<file path="src/rtl/spm_wb_multiplier_if.sv">
// Wishbone slave bus bundle for the serial-parallel multiplier.
// Master drives the request, slave returns ack and read data.
interface spm_wb_multiplier_if;
  logic        wbs_cyc_i;
  logic        wbs_stb_i;
  logic        wbs_we_i;
  logic [3:0]  wbs_sel_i;
  logic [31:0] wbs_adr_i;
  logic [31:0] wbs_dat_i;
  logic        wbs_ack_o;
  logic [31:0] wbs_dat_o;

  modport master (
    output wbs_cyc_i, wbs_stb_i, wbs_we_i,
    output wbs_sel_i, wbs_adr_i, wbs_dat_i,
    input  wbs_ack_o, wbs_dat_o
  );

  modport slave (
    input  wbs_cyc_i, wbs_stb_i, wbs_we_i,
    input  wbs_sel_i, wbs_adr_i, wbs_dat_i,
    output wbs_ack_o, wbs_dat_o
  );
endinterface

</file>
<file path="src/rtl/spm_wb_multiplier.sv">
// Wishbone-slave serial-parallel multiplier, one product bit per cycle.
// Unsigned or two's-complement, with CTRL/STATUS, W1C flags and irq.
module spm_wb_multiplier #(
  parameter int          WIDTH     = 32,
  parameter logic [31:0] BASE_ADDR = 32'h3000_0000
) (
  input  logic                 wb_clk_i,
  input  logic                 wb_rst_n_i,
  spm_wb_multiplier_if.slave   bus,
  output logic                 irq_o
);

  typedef enum logic [1:0] {
    IDLE,
    RUN,
    FINISH
  } state_t;

  localparam logic [6:0] LAST = 7'(2 * WIDTH - 1);

  state_t             state;
  logic [WIDTH-1:0]   x;
  logic [WIDTH-1:0]   y;
  logic [WIDTH-1:0]   xr;
  logic [WIDTH-1:0]   yr;
  logic [WIDTH:0]     acc;
  logic [2*WIDTH-1:0] pr;
  logic [2*WIDTH-1:0] p;
  logic [6:0]         cnt;
  logic               signed_mode;
  logic               irq_en;
  logic               done;
  logic               err;

  logic        busy;
  logic        valid;
  logic        take;
  logic        wr;
  logic [2:0]  off;
  logic        hit_x;
  logic        hit_y;
  logic        hit_lo;
  logic        hit_hi;
  logic        hit_ctl;
  logic        start;
  logic [31:0] xm;
  logic [31:0] ym;
  logic [31:0] rdata;
  logic [63:0] p_ext;

  logic [WIDTH+1:0] xe;
  logic [WIDTH+1:0] sum;

  function automatic logic [31:0] merge(
    input logic [31:0] old,
    input logic [31:0] nw,
    input logic [3:0]  be
  );
    logic [31:0] r;
    for (int i = 0; i < 4; i++) begin
      r[8*i +: 8] = be[i] ? nw[8*i +: 8]
                          : old[8*i +: 8];
    end
    return r;
  endfunction

  assign busy  = (state != IDLE);
  assign valid = bus.wbs_cyc_i & bus.wbs_stb_i &
                 (bus.wbs_adr_i[31:5] == BASE_ADDR[31:5]);
  assign take  = valid & ~bus.wbs_ack_o;
  assign wr    = take & bus.wbs_we_i;
  assign off   = bus.wbs_adr_i[4:2];

  assign hit_x   = (off == 3'd0);
  assign hit_y   = (off == 3'd1);
  assign hit_lo  = (off == 3'd2);
  assign hit_hi  = (off == 3'd3);
  assign hit_ctl = (off == 3'd4);
  assign start   = wr & hit_ctl & bus.wbs_dat_i[0];

  assign xm = merge(32'(x), bus.wbs_dat_i, bus.wbs_sel_i);
  assign ym = merge(32'(y), bus.wbs_dat_i, bus.wbs_sel_i);
  assign p_ext = 64'(p);

  // X cell row: the MSB carries negative weight in signed mode
  assign xe  = signed_mode ? {{2{xr[WIDTH-1]}}, xr}
                           : {2'b00, xr};
  assign sum = {acc[WIDTH], acc} + (yr[0] ? xe : '0);

  assign irq_o = done & irq_en;

  // Register read mux; start bit always reads back as zero
  always_comb begin
    rdata = '0;
    unique case (1'b1)
      hit_x:   rdata = 32'(x);
      hit_y:   rdata = 32'(y);
      hit_lo:  rdata = p_ext[31:0];
      hit_hi:  rdata = p_ext[63:32];
      hit_ctl: rdata = {26'd0, err, done, busy,
                        irq_en, signed_mode, 1'b0};
      default: rdata = '0;
    endcase
  end

  // One-cycle ack, never on two consecutive cycles
  always_ff @(posedge wb_clk_i or negedge wb_rst_n_i) begin
    if (!wb_rst_n_i) begin
      bus.wbs_ack_o <= 1'b0;
      bus.wbs_dat_o <= '0;
    end else begin
      bus.wbs_ack_o <= take;
      bus.wbs_dat_o <= (take & ~bus.wbs_we_i) ? rdata : '0;
    end
  end

  // Sequencer, serial datapath and register writes
  always_ff @(posedge wb_clk_i or negedge wb_rst_n_i) begin
    if (!wb_rst_n_i) begin
      state       <= IDLE;
      x           <= '0;
      y           <= '0;
      xr          <= '0;
      yr          <= '0;
      acc         <= '0;
      pr          <= '0;
      p           <= '0;
      cnt         <= '0;
      signed_mode <= 1'b0;
      irq_en      <= 1'b0;
      done        <= 1'b0;
      err         <= 1'b0;
    end else begin
      unique case (state)
        IDLE: begin
          if (start) begin
            state <= RUN;
            xr    <= x;
            yr    <= y;
            acc   <= '0;
            pr    <= '0;
            cnt   <= '0;
          end
        end
        RUN: begin
          acc <= sum[WIDTH+1:1];
          pr  <= {sum[0], pr[2*WIDTH-1:1]};
          yr  <= {signed_mode & yr[WIDTH-1],
                  yr[WIDTH-1:1]};
          cnt <= cnt + 7'd1;
          if (cnt == LAST) begin
            state <= FINISH;
          end
        end
        FINISH: begin
          p     <= pr;
          state <= IDLE;
        end
        default: state <= IDLE;
      endcase

      if (wr && !busy) begin
        if (hit_x) begin
          x <= xm[WIDTH-1:0];
        end
        if (hit_y) begin
          y <= ym[WIDTH-1:0];
        end
        if (hit_ctl) begin
          signed_mode <= bus.wbs_dat_i[1];
          irq_en      <= bus.wbs_dat_i[2];
        end
      end

      if (state == FINISH) begin
        done <= 1'b1;
      end else if (wr && hit_ctl &&
                   ((start && !busy) ||
                    bus.wbs_dat_i[4])) begin
        done <= 1'b0;
      end

      if (wr && busy && (hit_x || hit_y || start)) begin
        err <= 1'b1;
      end else if (wr && hit_ctl && bus.wbs_dat_i[5]) begin
        err <= 1'b0;
      end
    end
  end

  logic unused;
  assign unused = ^{bus.wbs_adr_i[1:0], xm, ym};

endmodule
</file>
<file path="src/flat_wrapper.sv">
// flat-port wrapper written by rule: the top's interface ports become plain ports
module spm_wb_multiplier_flat 
#(
  parameter int          WIDTH     = 32,
  parameter logic [31:0] BASE_ADDR = 32'h3000_0000
)
  (wb_clk_i, wb_rst_n_i, irq_o, bus_wbs_cyc_i, bus_wbs_stb_i, bus_wbs_we_i, bus_wbs_sel_i, bus_wbs_adr_i, bus_wbs_dat_i, bus_wbs_ack_o, bus_wbs_dat_o);
  spm_wb_multiplier_if bus_i ();
  input  logic wb_clk_i;
  input  logic wb_rst_n_i;
  output logic irq_o;
  input wire logic [$bits(bus_i.wbs_cyc_i)-1:0] bus_wbs_cyc_i;
  input wire logic [$bits(bus_i.wbs_stb_i)-1:0] bus_wbs_stb_i;
  input wire logic [$bits(bus_i.wbs_we_i)-1:0] bus_wbs_we_i;
  input wire logic [$bits(bus_i.wbs_sel_i)-1:0] bus_wbs_sel_i;
  input wire logic [$bits(bus_i.wbs_adr_i)-1:0] bus_wbs_adr_i;
  input wire logic [$bits(bus_i.wbs_dat_i)-1:0] bus_wbs_dat_i;
  output wire logic [$bits(bus_i.wbs_ack_o)-1:0] bus_wbs_ack_o;
  output wire logic [$bits(bus_i.wbs_dat_o)-1:0] bus_wbs_dat_o;
  assign bus_i.wbs_cyc_i = bus_wbs_cyc_i;
  assign bus_i.wbs_stb_i = bus_wbs_stb_i;
  assign bus_i.wbs_we_i = bus_wbs_we_i;
  assign bus_i.wbs_sel_i = bus_wbs_sel_i;
  assign bus_i.wbs_adr_i = bus_wbs_adr_i;
  assign bus_i.wbs_dat_i = bus_wbs_dat_i;
  assign bus_wbs_ack_o = bus_i.wbs_ack_o;
  assign bus_wbs_dat_o = bus_i.wbs_dat_o;
  spm_wb_multiplier #(.WIDTH(WIDTH), .BASE_ADDR(BASE_ADDR)) u_core (.wb_clk_i(wb_clk_i), .wb_rst_n_i(wb_rst_n_i), .bus(bus_i), .irq_o(irq_o));
endmodule
</file>
<file path="config.mk">
export PLATFORM = asap7
export DESIGN_NAME = spm_wb_multiplier_flat
export DESIGN_NICKNAME = d
export VERILOG_FILES = /design/src/rtl/spm_wb_multiplier_if.sv /design/src/rtl/spm_wb_multiplier.sv /design/src/flat_wrapper.sv
export SDC_FILE = /design/constraint.sdc
export NUM_CORES = 1
export LEC_CHECK = 0
export ABC_CLOCK_PERIOD_IN_PS = 400
export BUFFER_PORTS_ARGS = -buffer_cell BUFx2_ASAP7_75t_R
export CORE_MARGIN = 0.5
export CORE_UTILIZATION = 45
export CORNER = TC
export DETAILED_ROUTE_END_ITERATION = 8
export GPL_ROUTABILITY_DRIVEN = 0
export MAX_ROUTING_LAYER = M5
export SYNTH_ARGS = -nofsm -noshare
export SYNTH_HDL_FRONTEND = slang
export SYNTH_SLANG_ARGS = --single-unit
</file>
<file path="constraint.sdc">
# times in ps, capacitances in fF
create_clock -name wb_clk_i -period 400 [get_ports wb_clk_i]
set_clock_uncertainty 10 [all_clocks]
set_input_delay 20 -clock wb_clk_i [delete_from_list [all_inputs] [get_ports wb_clk_i]]
set_output_delay 20 -clock wb_clk_i [all_outputs]
set_load 3 [all_outputs]
</file>
<file path="asap7_excerpts/config.mk">
# Excerpt of asap7/config.mk
# The design's config.mk overrides what is set with ?=.
export DONT_USE_CELLS          = *x1p*_ASAP7* *xp*_ASAP7*
export DONT_USE_CELLS          += SDF* ICG*
export IO_PLACER_H             ?= M4
export IO_PLACER_V             ?= M5
export PLACE_DENSITY ?= 0.60
export MIN_ROUTING_LAYER       ?= M2
export MIN_CLK_ROUTING_LAYER   ?= M4
export MAX_ROUTING_LAYER       ?= M7
</file>
<file path="asap7_excerpts/tech.lef">
# Excerpt of asap7/lef/asap7_tech_1x_201209.lef
LAYER M1
  TYPE ROUTING ;
  DIRECTION VERTICAL ;
  PITCH 0.036 ;
  WIDTH 0.018 ;
END M1
LAYER M2
  TYPE ROUTING ;
  DIRECTION HORIZONTAL ;
  WIDTH 0.018 ;
  PITCH 0.045 0.036 ;
END M2
LAYER M3
  TYPE ROUTING ;
  DIRECTION VERTICAL ;
  PITCH 0.036 ;
  WIDTH 0.018 ;
END M3
LAYER M4
  TYPE ROUTING ;
  DIRECTION HORIZONTAL ;
  PITCH 0.048 ;
  WIDTH 0.024 ;
END M4
LAYER M5
  TYPE ROUTING ;
  DIRECTION VERTICAL ;
  PITCH 0.048 ;
  WIDTH 0.024 ;
END M5
LAYER M6
  TYPE ROUTING ;
  DIRECTION HORIZONTAL ;
  PITCH 0.064 ;
  WIDTH 0.032 ;
END M6
LAYER M7
  TYPE ROUTING ;
  DIRECTION VERTICAL ;
  PITCH 0.064 ;
  WIDTH 0.032 ;
  TYPE ROUTING ;
  DIRECTION VERTICAL ;
END M7
# Excerpt of asap7/lef/asap7sc7p5t_28_R_1x_220121a.lef
SITE asap7sc7p5t
  CLASS CORE ;
  SIZE 0.054 BY 0.270 ;
END asap7sc7p5t
</file>
<file path="asap7_excerpts/setRC.tcl">
# Excerpt of asap7/setRC.tcl
# kohm/um and fF/um, for estimates until the routed wires are extracted.
set_layer_rc -layer M2 -resistance 4.62311E-02 -capacitance 1.84542E-01
set_layer_rc -layer M3 -resistance 3.63251E-02 -capacitance 1.53955E-01
set_layer_rc -layer M4 -resistance 2.03083E-02 -capacitance 1.89434E-01
set_layer_rc -layer M5 -resistance 1.93005E-02 -capacitance 1.71593E-01
set_layer_rc -layer M6 -resistance 1.18619E-02 -capacitance 1.76146E-01
set_layer_rc -layer M7 -resistance 1.25311E-02 -capacitance 1.47030E-01
set_wire_rc -signal -resistance 3.23151E-02 -capacitance 1.73323E-01
set_wire_rc -clock -resistance 5.13971E-02 -capacitance 1.44549E-01
</file>
<file path="asap7_excerpts/cells.lib">
/* Parts of the Liberty data used for synthesis and timing (excerpt, values as in the source). It
   holds, for a selection of cell families, the type with the most total area after synthesis of the
   first run. Some cells of the worst setup path after synthesis of the first run are included. Some
   of that path's arcs have their delay table, in full. All files have the units and conditions of
   the first. Everything else is left out. */
/* asap7/lib/NLDM/asap7sc7p5t_AO_RVT_TT_nldm_211120.lib.gz */
library (asap7sc7p5t_AO_RVT_TT_nldm_211120) {
  delay_model : table_lookup;
  capacitive_load_unit (1,ff);
  leakage_power_unit : "1pW";
  time_unit : "1ps";
  voltage_unit : "1V";
  nom_temperature : 25;
  nom_voltage : 0.7;
  operating_conditions (PVT_0P7V_25C) {
    process : 1;
    temperature : 25;
    voltage : 0.7;
  }
  lu_table_template (delay_template_7x7_x1) {
    variable_1 : input_net_transition;
    variable_2 : total_output_net_capacitance;
  }
  cell (AOI21x1_ASAP7_75t_R) {
    area : 0.11664;
    pin (Y) {
      direction : output;
      function : "(!A1 * !B) + (!A2 * !B)";
      timing () {
        related_pin : "A1";
        timing_sense : negative_unate;
        timing_type : combinational;
        cell_fall (delay_template_7x7_x1) {
          index_1 ("5, 10, 20, 40, 80, 160, 320");
          index_2 ("0.36, 0.72, 1.44, 2.88, 5.76, 11.52, 23.04");
          values ( \
            "6.9247, 8.00895, 10.1289, 14.2799, 22.5099, 38.838, 71.5147", \
            "8.50124, 9.59464, 11.6793, 15.8575, 24.0835, 40.409, 73.1227", \
            "10.8871, 12.3065, 14.8763, 19.2206, 27.3657, 43.7184, 76.4218", \
            "13.9507, 15.9235, 19.3821, 25.0564, 34.2292, 50.5157, 82.9706", \
            "17.9599, 20.5863, 25.2465, 32.6864, 45.0458, 64.0724, 96.4819", \
            "23.1879, 26.6457, 32.806, 42.8356, 59.5936, 84.6131, 123.871", \
            "29.6373, 34.2868, 42.3219, 55.9951, 78.002, 112.476, 164.129" \
          );
        }
      }
    }
    pin (A1) {
      direction : input;
      capacitance : 1.11252;
    }
    pin (A2) {
      direction : input;
      capacitance : 0.963289;
    }
    pin (B) {
      direction : input;
      capacitance : 1.13437;
    }
  }
}
/* asap7/lib/NLDM/asap7sc7p5t_INVBUF_RVT_TT_nldm_220122.lib.gz */
library (asap7sc7p5t_INVBUF_RVT_TT_nldm_211120) {
  lu_table_template (delay_template_7x7_x1) {
    variable_1 : input_net_transition;
    variable_2 : total_output_net_capacitance;
  }
  cell (BUFx3_ASAP7_75t_R) {
    area : 0.08748;
    pin (Y) {
      direction : output;
      function : "A";
      timing () {
        related_pin : "A";
        timing_sense : positive_unate;
        timing_type : combinational;
        cell_fall (delay_template_7x7_x1) {
          index_1 ("5, 10, 20, 40, 80, 160, 320");
          index_2 ("1.44, 2.88, 5.76, 11.52, 23.04, 46.08, 92.16");
          values ( \
            "16.6395, 18.8667, 22.6254, 29.2754, 41.9648, 67.0208, 116.975", \
            "18.3329, 20.5664, 24.3236, 30.9962, 43.6936, 68.7655, 118.733", \
            "22.0225, 24.2364, 27.9728, 34.4761, 47.1618, 72.2073, 122.171", \
            "28.2286, 30.5576, 34.4179, 41.1153, 53.6814, 78.6843, 128.637", \
            "36.802, 39.3076, 43.3931, 50.3196, 63.009, 88.0221, 137.98", \
            "48.5232, 51.374, 55.7983, 62.9923, 75.8811, 100.929, 150.946", \
            "64.3952, 67.6884, 72.6856, 80.5673, 93.6845, 118.575, 168.232" \
          );
        }
      }
    }
    pin (A) {
      direction : input;
      capacitance : 0.62959;
    }
  }
}
/* asap7/lib/NLDM/asap7sc7p5t_OA_RVT_TT_nldm_211120.lib.gz */
library (asap7sc7p5t_OA_RVT_TT_nldm_211120) {
  cell (OAI22x1_ASAP7_75t_R) {
    area : 0.1458;
    leakage_power () {
      value : 175.944;
    }
    pin (Y) {
      direction : output;
      function : "(!A1 * !A2) + (!B1 * !B2)";
    }
    pin (A1) {
      direction : input;
      capacitance : 1.07027;
    }
    pin (A2) {
      direction : input;
      capacitance : 1.2082;
    }
    pin (B1) {
      direction : input;
      capacitance : 0.978748;
    }
    pin (B2) {
      direction : input;
      capacitance : 1.12179;
    }
  }
}
/* asap7/lib/NLDM/asap7sc7p5t_SEQ_RVT_TT_nldm_220123.lib */
library (asap7sc7p5t_SEQ_RVT_TT_nldm_220123) {
  cell (DFFASRHQNx1_ASAP7_75t_R) {
    area : 0.37908;
    leakage_power () {
      value : 288.555;
    }
    pin (QN) {
      direction : output;
      function : "IQN";
    }
    pin (CLK) {
      direction : input;
      capacitance : 0.462899;
    }
    pin (D) {
      direction : input;
      capacitance : 0.561679;
    }
    pin (RESETN) {
      direction : input;
      capacitance : 0.73979;
    }
    pin (SETN) {
      direction : input;
      capacitance : 1.07945;
    }
    ff (IQN,IQNN) {
      clear : "!SETN";
      clocked_on : "CLK";
      next_state : "!D";
      preset : "!RESETN";
    }
  }
}
/* asap7/lib/NLDM/asap7sc7p5t_SIMPLE_RVT_TT_nldm_211120.lib.gz */
library (asap7sc7p5t_SIMPLE_RVT_TT_nldm_211120) {
  lu_table_template (delay_template_7x7_x1) {
    variable_1 : input_net_transition;
    variable_2 : total_output_net_capacitance;
  }
  cell (AND4x1_ASAP7_75t_R) {
    area : 0.10206;
    pin (Y) {
      direction : output;
      function : "(A * B * C * D)";
      timing () {
        related_pin : "A";
        timing_sense : positive_unate;
        timing_type : combinational;
        cell_rise (delay_template_7x7_x1) {
          index_1 ("5, 10, 20, 40, 80, 160, 320");
          index_2 ("0.72, 1.44, 2.88, 5.76, 11.52, 23.04, 46.08");
          values ( \
            "26.4162, 30.5538, 37.5555, 49.8117, 72.9478, 118.481, 209.32", \
            "27.5484, 31.7214, 38.6715, 50.9295, 74.0567, 119.622, 210.427", \
            "30.1695, 34.3027, 41.2806, 53.5437, 76.6847, 122.23, 213.064", \
            "35.3455, 39.5415, 46.5247, 58.8428, 82.0134, 127.564, 218.403", \
            "42.5399, 46.7576, 53.8977, 66.5194, 89.9489, 135.52, 226.378", \
            "53.2209, 57.5079, 64.6794, 77.1649, 100.572, 146.763, 237.737", \
            "67.9885, 72.8673, 80.2046, 92.7084, 116.077, 162.231, 253.796" \
          );
        }
      }
    }
    pin (A) {
      direction : input;
      capacitance : 0.59462;
    }
    pin (B) {
      direction : input;
      capacitance : 0.552521;
    }
    pin (C) {
      direction : input;
      capacitance : 0.549304;
    }
    pin (D) {
      direction : input;
      capacitance : 0.567779;
    }
  }
  cell (NAND2x1_ASAP7_75t_R) {
    area : 0.08748;
    leakage_power () {
      value : 91.2355;
    }
    pin (Y) {
      direction : output;
      function : "(!A) + (!B)";
    }
    pin (A) {
      direction : input;
      capacitance : 0.990183;
    }
    pin (B) {
      direction : input;
      capacitance : 0.990331;
    }
  }
}
</file>
-- Use of the excerpt's cells after synthesis of the first run
- cells by type (cell type ; count ; area (sq um)):
    DFFASRHQNx1 ; 335 ; 126.992
    OAI22x1 ; 132 ; 19.246
    NAND2x1 ; 137 ; 11.985
    AOI21x1 ; 95 ; 11.081
    AND4x1 ; 18 ; 1.837
    BUFx3 ; 10 ; 0.875
    other types (33) ; 948 ; 90.906
    all cells ; 1675 ; 262.921

-- Slew, load and delay along the worst setup path after synthesis of the first run
No wires, ideal clock.
- path type: flip-flop to flip-flop
- launch clock arrival: 0.0 ps
- arc by arc (cell type ; timing arc ; transitions ; input slew (ps) ; load (fF) ; arc delay (ps)):
    DFFASRHQNx1 ; CLK -> QN ; rise -> fall ; 0.0 ; 0.63 ; 49.9
    BUFx3 ; A -> Y ; fall -> fall ; 20.4 ; 4.94 ; 27.0
    BUFx3 ; A -> Y ; fall -> fall ; 15.8 ; 7.95 ; 28.9
    BUFx3 ; A -> Y ; fall -> fall ; 22.3 ; 8.08 ; 31.3
    OAI21x1 ; A2 -> Y ; fall -> rise ; 22.7 ; 1.08 ; 16.2
    AND4x1 ; A -> Y ; rise -> rise ; 26.6 ; 1.63 ; 36.9
    AND3x1 ; A -> Y ; rise -> rise ; 22.7 ; 2.02 ; 33.0
    AND3x1 ; B -> Y ; rise -> rise ; 23.8 ; 1.72 ; 32.1
    AOI21x1 ; A1 -> Y ; rise -> fall ; 21.9 ; 0.49 ; 11.7
    OA31x2 ; B1 -> Y ; fall -> fall ; 12.4 ; 3.47 ; 34.5
    OA211x2 ; A2 -> Y ; fall -> fall ; 20.2 ; 0.48 ; 33.2
    AO221x1 ; C -> Y ; fall -> fall ; 12.3 ; 0.56 ; 30.3
- data arrival time: 365.3 ps
- data required time: 381.3 ps
- path slack: 16.1 ps

==> out/summary.txt, run 1 <==
grt ovf -> 0
Worst-Margin Slew -> 239 ps
All-Layer GR Usage -> 14.6%
switching part of the total -> 27.5%
first drt pass iteration count -> 4
Core Util, Final -> 55.0%
Max-Cap Viols -> 0
CTS max path bufs -> 3
port bufs -> 104
post-synthesis sequential area ratio -> 48.3%
fin crit share -> 99.5%
Seq. cell area -> 127 um^2
antenna diode count -> 0
Synth area leader -> DFFASRHQNx1
Critical Path End -> u_core.acc[30]
Place WS -> -4.03 ps
setup TNS -> 0 ps
Clock Latency Late Sink -> 93 ps
chip width -> 25.2 um
clk sinks -> 335
fin nets -> 2,419
# IOs -> 107
fill cell count -> 2,929
multi-input logic area -> 121 um^2
CP delay by family, top -> compound AO/OA/AOI/OAI gates
finished layout cell area -> 318 um^2
Area Growth Syn to Fin -> 21.1%
die height -> 25.2 um
Post-synth ARST share -> 100%
Int Power -> 1.14 mW
Cells on Worst Hold Path -> 5
Max Slew Vio Count -> 0
Final ANT Viol Nets -> 0
Setup-failing EPs final -> 0
CTS Buf Count -> 20
critical-path maximum fanout -> 5
synth top area cells -> DFFASRHQNx1 48%, OAI22x1 7.3%, OA21x2 4.9%, NAND2x1 4.6%, AOI21x1 4.2%
critical path depth in cells -> 12
reg2reg path depth -> 12
wire per inst -> 2.36 um
CORE AREA -> 579 um^2
final count of hold timing violations -> 0
final hold slack -> 4.52 ps
CTS tree -> done
Vias/cell -> 7.48
Mapped Area -> 263 um^2
max frequency -> 2510 MHz
row count -> 89
crit-path cells -> BUFx6f -> BUFx12f -> BUFx6f -> OA21x2 -> AOI21x1 -> AND3x1 -> AO221x1 -> AO221x1 -> BUFx3 -> AO211x2 -> OR2x2 -> AO32x1
slowest stage cell, crit path -> DFFASRHQNx1
vias -> 19,000
r2r startpoint -> u_core.yr[0]
Worst Hold Class -> in -> reg
vias in the first global route -> 17,100
Worst IR Drop VDD -> 3.38 mV
slowest stage delay, CP -> 61 ps
ys flop type -> DFFASRHQNx1
hpwl dp -> 4040 um
setup repair after global routing missed its margin -> true
Yosys reg bits -> 335
Final WS setup -> 2.14 ps
r2r setup slk -> 2 ps
Synth Instances -> 1,675
Remaining DRCs -> 0
Pleak -> 290 nW
largest net degree at the start of global routing -> 107
crit path launch -> u_core.yr[0]
share of cells above drive strength 1 -> 35.2%
H-tree depth -> 1
placement-stage cell area -> 292 um^2
Avg Cell Area, Syn -> 0.157 um^2
Tmin final -> 398 ps
root buf cell -> BUFx8
power per cell area -> 4940 nW/um^2
clk slew on worst S/H paths -> 17 ps
global-route wire length before repair -> 9260 um
Critical R2R Capture -> u_core.acc[30]
Data required, critical path -> 459 ps
Clk pwr share -> 49.3%
number of distinct library cells after synthesis -> 39
Syn. warnings -> 1
Net Sw Power -> 0.432 mW
crit path launch type -> register
share of the synthesized area in the top cell type -> 48.3%
Initial DRC Count -> 551
combinational share of power -> 7.0%
worst rel slew slack -> 25.4%
DIE AREA -> 634 um^2
CP endpoint kind -> register
Sequential Power Share -> 43.7%
Worst Path Arrival -> 457 ps
status -> completed
total wire length -> 5980 um
Starting Density -> 45.4%
Critical Setup Path Class -> reg -> reg
WP buf/inv -> 4
-- cell usage after synthesis (7+ instances only) --
library cell / instances
OR2x2: 23
AO21x1: 87
AND3x1: 84
AO31x2: 7
AO221x1: 9
INVx1: 124
OR3x1: 40
AOI211x1: 15
AND2x2: 72
BUFx3: 10
OAI21x1: 31
AOI21x1: 95
OAI22x1: 132
NAND2x1: 137
NOR2x1: 40
OR4x1: 9
MAJx2: 12
XOR2x2: 16
AND4x1: 18
BUFx4f: 7
AO32x1: 25
OA211x2: 40
XNOR2x2: 32
BUFx2: 109
OA21x2: 125
OA22x2: 8
DFFASRHQNx1: 335
NAND3x1: 7
-- flip-flops by register name (all words and copies together) (netlist names), 7 cells and up --
name	cells
u_core.bus.wbs_dat_o	32
u_core.cnt	7
u_core.y	32
u_core.xr	32
u_core.acc	33
u_core.p	64
u_core.yr	32
u_core.pr	64
u_core.x	32
-- worst min-delay path, delay by kind of cell --
kind	cells	cell delay (ps)
compound gates	1	32
buf+inv	3	50
simple gates	1	17
-- how the worst min path moves through the flow --
stage	startpoint	endpoint	slack, ps
floorplan	wb_rst_n_i	u_core.acc[0]	-11
global placement	wb_rst_n_i	u_core.pr[55]	23
detailed placement	wb_rst_n_i	u_core.pr[55]	22
CTS	bus_wbs_adr_i[4]	u_core.bus.wbs_dat_o[2]	0.3
global route	bus_wbs_adr_i[4]	u_core.bus.wbs_dat_o[2]	2
finish	bus_wbs_adr_i[4]	u_core.bus.wbs_dat_o[2]	5
-- repair_timing --
action / CTS / global route
hold buffers: 216 / 1
pin swaps: 4 / 19
setup endpoints to repair: 8 / 20
setup buffers: 5 / 7
hold endpoints to repair: 208 / 2
cloned: 3 / 0
gates resized for setup: 5 / 18
-- power groups by stage --
stage          Clock [mW]  Combinational (mW)  Sequential [mW]
4_1_cts             0.783               0.108            0.687
3_5_place_dp            0              0.0834            0.705
2_1_floorplan           0              0.0435            0.705
5_1_grt             0.809               0.116            0.686
3_3_place_gp            0              0.0833            0.705
6_report            0.775               0.110            0.687
-- area by class of cell --
cell class	instances	share of cell area (%)
inverter	124	1.71
timing repair buffer	441	11.5
clock buffer	29	2.43
multi-input combinational	1089	38.0
sequential	335	39.9
clock inverter	6	0.238
tap	178	1.63
tie	335	4.60
-- layer usage --
metal / global-route usage (%) / routed length, um / vias to the layer above
M1: - / - / 6903
M2: 28.2 / 2400 / 10900
M3: 23.6 / 3060 / 987
M4: 1.26 / 405 / 152
M5: 1.57 / 113 / 0
M6: - / 0 / 0
M7: - / 0 / -
-- placed cells by master, fill, tap and decap left out, drive strengths merged, types with 40 or more instances in the layout --
master	Yosys	layout
AND2	72	72
AND3	84	84
AO21	87	87
AOI21	95	95
BUF	126	470
DFFASRHQN	335	335
INV	124	129
NAND2	137	137
NOR2	40	40
OA21	125	125
OA211	40	40
OAI22	132	132
OR3	40	40
TIEHI	1	335
-- metrics by stage --
stage	std cells	total power, mW
after global routing	2537	1.61
after floorplan	2009	0.749
final	2537	1.57
after global placement	2270	0.788
after CTS	2529	1.58
after detailed placement	2270	0.788
-- logic make-up (layout without fill, tap and decap cells) --
logic type,after synthesis,in the layout,synth area share [%]
compound gates,594,594,27.4
xor+xnor,48,48,2.93
buf+inv,250,600,5.73
simple gates,435,435,15.0
other cells,1,335,0.0166
flops,335,335,48.3
fa+ha+maj,12,12,0.599
Note: power is estimated with default switching activity, not from simulation.
==> run 2, diff against run 1 <==
--- a/config.mk
+++ b/config.mk
@@ -9,9 +9,10 @@
 export BUFFER_PORTS_ARGS = -buffer_cell BUFx2_ASAP7_75t_R
 export CORE_MARGIN = 0.5
-export CORE_UTILIZATION = 45
+export CORE_UTILIZATION = 62
 export CORNER = TC
 export DETAILED_ROUTE_END_ITERATION = 8
 export GPL_ROUTABILITY_DRIVEN = 0
 export MAX_ROUTING_LAYER = M5
+export PLACE_DENSITY = 0.83
 export SYNTH_ARGS = -nofsm -noshare
 export SYNTH_HDL_FRONTEND = slang
==> constraint.sdc (replaced) <==
# times in ps, capacitances in fF
create_clock -name wb_clk_i -period 400 [get_ports wb_clk_i]
set_clock_uncertainty 10 [all_clocks]
set_input_delay 80 -clock wb_clk_i [delete_from_list [all_inputs] [get_ports wb_clk_i]]
set_output_delay 80 -clock wb_clk_i [all_outputs]
set_load 3 [all_outputs]
==> run 2 against run 1 <==
Against the previous run:
- global-route usage grew 4.0 points
- non-clock buffer count shrank 168
- count of clock-buffer cells in the layout grew 34
- final cell count shrank 6.4%
- first-iteration DRC count shrank 2.7%
- via count shrank 2.0%
- wire length shrank 8.5%
==> out/summary.txt, run 2 (same netlist as run 1, synthesis figures left out) <==
status -> completed
Clock Latency Late Sink -> 104 ps
share of cells above drive strength 1 -> 31.7%
Worst IR Drop VDD -> 2.83 mV
finished layout cell area -> 308 um^2
port bufs -> 104
final count of hold timing violations -> 0
Hold Crit Start -> bus_wbs_dat_i[24]
CORE AREA -> 421 um^2
most frequent cells in the layout -> 335 x DFFASRHQNx1, 335 x TIEHIx1, 148 x BUFx2, 132 x OAI22x1, 129 x NAND2x1
r2r startpoint -> u_core.yr[0]
setup repair after global routing missed its margin -> true
clk sinks -> 335
die height -> 21.6 um
first drt pass iteration count -> 4
Initial DRC Count -> 536
Max-Cap Viols -> 0
CP endpoint kind -> register
fill cell count -> 1,923
antenna diode count -> 0
Final Total Pwr -> 1.60 mW
Tmin final -> 398 ps
CTS max path bufs -> 3
setup TNS -> 0 ps
Worst Path Arrival -> 467 ps
largest net degree at the start of global routing -> 88
H-tree depth -> 2
DIE AREA -> 466 um^2
Vias/cell -> 7.83
clk slew on worst S/H paths -> 17 ps
Data required, critical path -> 469 ps
CTS tree -> done
root buf cell -> BUFx4
worst rel slew slack -> 9.28%
All-Layer GR Usage -> 18.6%
max frequency -> 2510 MHz
Max Slew Vio Count -> 0
Worst-Margin Slew -> 290 ps
slowest stage cell, crit path -> DFFASRHQNx1
Pleak -> 277 nW
global-route wire length before repair -> 8620 um
Remaining DRCs -> 0
placement-stage cell area -> 293 um^2
Setup-failing EPs final -> 0
Area Growth Syn to Fin -> 17.3%
final hold slack -> 6.69 ps
Worst Hold Class -> in -> reg
CTS Buf Count -> 40
vias in the first global route -> 16,800
WP buf/inv -> 3
row count -> 76
slowest stage delay, CP -> 61 ps
critical-path maximum fanout -> 6
vias -> 18,600
Final Non-Filler Cells -> 2,374
Starting Density -> 62.4%
grt ovf -> 0
Inst Count DP -> 2,259
CP delay by family, top -> compound AO/OA/AOI/OAI gates
fin crit share -> 99.5%
crit path launch type -> register
wire per inst -> 2.30 um
total wire length -> 5470 um
crit path launch -> u_core.yr[0]
crit-path cells -> BUFx6f -> BUFx12f -> OR3x1 -> NOR2x1 -> AO22x2 -> AO221x1 -> AO221x2 -> AO21x1 -> BUFx3 -> AO21x1 -> AO221x1
fin nets -> 2,271
chip width -> 21.6 um
Top Registers -> u_core.p: 64 flops, u_core.pr: 64 flops, u_core.acc: 33 flops
power per cell area -> 5190 nW/um^2
hpwl dp -> 3870 um
# IOs -> 107
Final ANT Viol Nets -> 0
Critical Setup Path Class -> reg -> reg
-- run 2: power by group --
group          internal (mW)  switching [mW]
registers              0.688    0.0000000912
clock network          0.470           0.352
logic                 0.0255          0.0656
-- run 2: final timing paths --
check | end | slack (ps) | depth (start not counted)
worst min-delay path | u_core.x[24] | 7 | 3
worst min register to register | u_core.p[2] | 47 | 1
min in group asynchronous | u_core.yr[29] | 19 | 4
max in group asynchronous | u_core.x[29] | 246 | 5
worst max register to register | u_core.acc[26] | 2 | 11
worst max-delay path | u_core.acc[26] | 2 | 11
-- run 2: timing repair --
| item | CTS | global route |
|---|---|---|
| endpoints found under the setup margin | 5 | 9 |
| hold buffers | 36 | 1 |
| resized for setup | 2 | 13 |
| pin swaps | 3 | 20 |
| setup buffers | 1 | 8 |
| endpoints found under the hold margin | 127 | 1 |
| cloned | 2 | 1 |
-- run 2: worst min-delay path, stage by stage --
cell and delay [ps]:
BUFx2 15, BUFx2 18, OA21x2 23
-- run 2: per-stage QoR --
step           utilization [%]  setup slack, ps
2_1_floorplan                -             3.66
3_3_place_gp              69.7            -37.5
3_5_place_dp              69.7            -39.5
4_1_cts                   72.9            0.610
5_1_grt                   73.2            -3.82
6_report                  73.2             2.19
-- run 2: area by class of cell --
cell class	count	area [um^2]	area share [%]
clock buffers	63	9.90	3.21
well taps	152	4.43	1.44
inverters	124	5.44	1.76
repair buffers	273	24.7	8.02
clock inverters	3	0.787	0.255
tie cells	335	14.7	4.75
flip-flops and latches	335	127	41.2
multi-input cells	1089	121	39.4
-- run 2: per-layer routing --
layer	routed length (um)	track usage, %	up-vias	part of all wire (%)
M4	614	2.34	186	11
M1	-	-	6618	-
M5	153	2.91	0	2.8
M6	0	-	0	0
M3	2890	30.6	1387	53
M2	1810	34.3	10400	33
M7	0	-	-	0
==> run 3, diff against run 2 <==
ABC_CLOCK_PERIOD_IN_PS = 470   (was 400)
CORE_UTILIZATION = 67   (was 62)
PLACE_DENSITY = 0.88   (was 0.83)
clock period = 470 ps   (was 400 ps; I/O delays follow)
==> run 3 against run 2 <==
Against the previous run:
- sequential power is 15% lower
- final cell count is 4.2% lower
- critical endpoint is now u_core.acc[20]
- clock power shrank 12%
- largest power group unchanged
- combinational power down 18%
- largest cell class unchanged
- worst setup slack gained 16 ps
==> out/summary.txt, run 3 (same netlist as run 1, synthesis figures left out) <==
Starting Density -> 67.5%
clk sinks -> 335
chip width -> 20.8 um
crit path launch type -> register
Pleak -> 255 nW
final hold slack -> 7.52 ps
Int Power -> 1.02 mW
Sequential Power Share -> 42.3%
reg2reg path depth -> 9
row count -> 73
Area Growth Syn to Fin -> 13.4%
finished layout cell area -> 298 um^2
CP endpoint kind -> register
wire per inst -> 2.31 um
Worst Path Arrival -> 519 ps
# IOs -> 107
antenna diode count -> 0
placement-stage cell area -> 286 um^2
largest net degree at the start of global routing -> 106
Core Util, Final -> 76.5%
CORE AREA -> 390 um^2
hpwl dp -> 3690 um
Cells on Worst Hold Path -> 2
vias in the first global route -> 16,500
Data required, critical path -> 538 ps
r2r startpoint -> u_core.yr[0]
share of cells above drive strength 1 -> 28.0%
fin nets -> 2,173
most frequent cells in the layout -> 335 x DFFASRHQNx1, 335 x TIEHIx1, 137 x NAND2x1, 132 x OAI22x1, 129 x BUFx2
setup repair after global routing missed its margin -> false
Critical R2R Capture -> u_core.acc[20]
slowest stage cell, crit path -> DFFASRHQNx1
Top Registers -> u_core.p: 64 flops, u_core.pr: 64 flops, u_core.acc: 33 flops
worst rel slew slack -> 28.9%
clk slew on worst S/H paths -> 18 ps
Remaining DRCs -> 0
r2r setup slk -> 18 ps
Final Total Pwr -> 1.38 mW
Worst IR Drop VDD -> 2.46 mV
crit-path most repeated cell -> AO21x1
Final ANT Viol Nets -> 0
grt ovf -> 0
Net Sw Power -> 0.359 mW
fin crit share -> 96.2%
DIE AREA -> 433 um^2
Tmin final -> 452 ps
die height -> 20.8 um
crit-path cells -> BUFx10 -> NOR2x1 -> XNOR2x2 -> AND2x2 -> AO221x1 -> AO21x1 -> AO21x1 -> XOR2x2 -> AO32x1
critical-path maximum fanout -> 43
max frequency -> 2210 MHz
combinational share of power -> 5.4%
Max Slew Vio Count -> 0
first drt pass iteration count -> 4
Hold Crit Start -> bus_wbs_dat_i[5]
Worst Hold Class -> in -> reg
slowest stage delay, CP -> 81 ps
Setup-failing EPs final -> 0
Clock Latency Late Sink -> 103 ps
Critical Setup Path Class -> reg -> reg
status -> completed
switching part of the total -> 25.9%
Worst-Margin Slew -> 227 ps
root buf cell -> BUFx4
All-Layer GR Usage -> 19.3%
setup TNS -> 0 ps
Vias/cell -> 7.99
total wire length -> 5260 um
final count of hold timing violations -> 0
vias -> 18,200
CTS Buf Count -> 40
Hold Path End -> u_core.y[5]
CTS tree -> done
Max-Cap Viols -> 0
power per cell area -> 4640 nW/um^2
global-route wire length before repair -> 8370 um
port bufs -> 104
Clk pwr share -> 52.3%
H-tree depth -> 2
Initial DRC Count -> 707
CTS max path bufs -> 3
[run 3: cell types whose count changed in the layout (fill, tap and decap cells not counted), sizes merged]
cell,before,now
CKINVDC,2,1
INV,125,128
BUF,336,240
[run 3: repair_timing]
| action | in CTS | in global routing |
|---|---|---|
| setup buffers | 0 | 0 |
| resized for setup | 0 | 0 |
| hold buffers | 1 | 17 |
| setup endpoints to repair | 0 | 0 |
| hold endpoints to repair | 23 | 31 |
[run 3: power groups by stage]
stage,Clock (mW),Combinational (mW),Sequential [mW]
after global routing,0.755,0.0793,0.585
after CTS,0.726,0.0707,0.585
after floorplan,0,0.0371,0.600
after global placement,0,0.0701,0.600
final,0.724,0.0748,0.585
after detailed placement,0,0.0704,0.600
[run 3: area by class of cell]
cell class | count | area, um^2
clock buffers | 65 | 10.3
clock inverters | 5 | 0.729
fillers | 1681 | 91.4
inverters | 124 | 5.44
multi-input cells | 1089 | 121
flip-flops and latches | 335 | 127
well taps | 146 | 4.26
tie cells | 335 | 14.7
repair buffers | 175 | 15.0
[run 3: worst max-delay path by stage]
stage | cells after the start | to | from
2_1_floorplan | 9 | u_core.y[29] | bus_wbs_adr_i[26]
3_3_place_gp | 10 | u_core.pr[35] | bus_wbs_adr_i[26]
3_5_place_dp | 10 | u_core.pr[0] | bus_wbs_adr_i[26]
4_1_cts | 9 | u_core.acc[22] | u_core.yr[0]
5_1_grt | 9 | u_core.acc[20] | u_core.yr[0]
6_report | 9 | u_core.acc[20] | u_core.yr[0]
[run 3: per-layer routing]
metal  GRT usage [%]  routed length, um
M2              36.3               1690
M3              30.6               2730
M4              2.89                697
M5              3.13                153
M6                 -                  0
M7                 -                  0
[run 3: through the flow]
step	setup slack [ps]	cells
final	18.1	2274
after global routing	17.9	2274
after CTS	31.8	2257
after detailed placement	5.01	2186
after global placement	11.4	2186
after floorplan	38.0	2009
[run 3: worst max-delay path: cells and delay by family (launching register included)]
kind	cells	cell delay [ps]
flops	1	81
buf+inv	1	43
simple gates	2	54
compound gates	4	129
xor+xnor	2	89
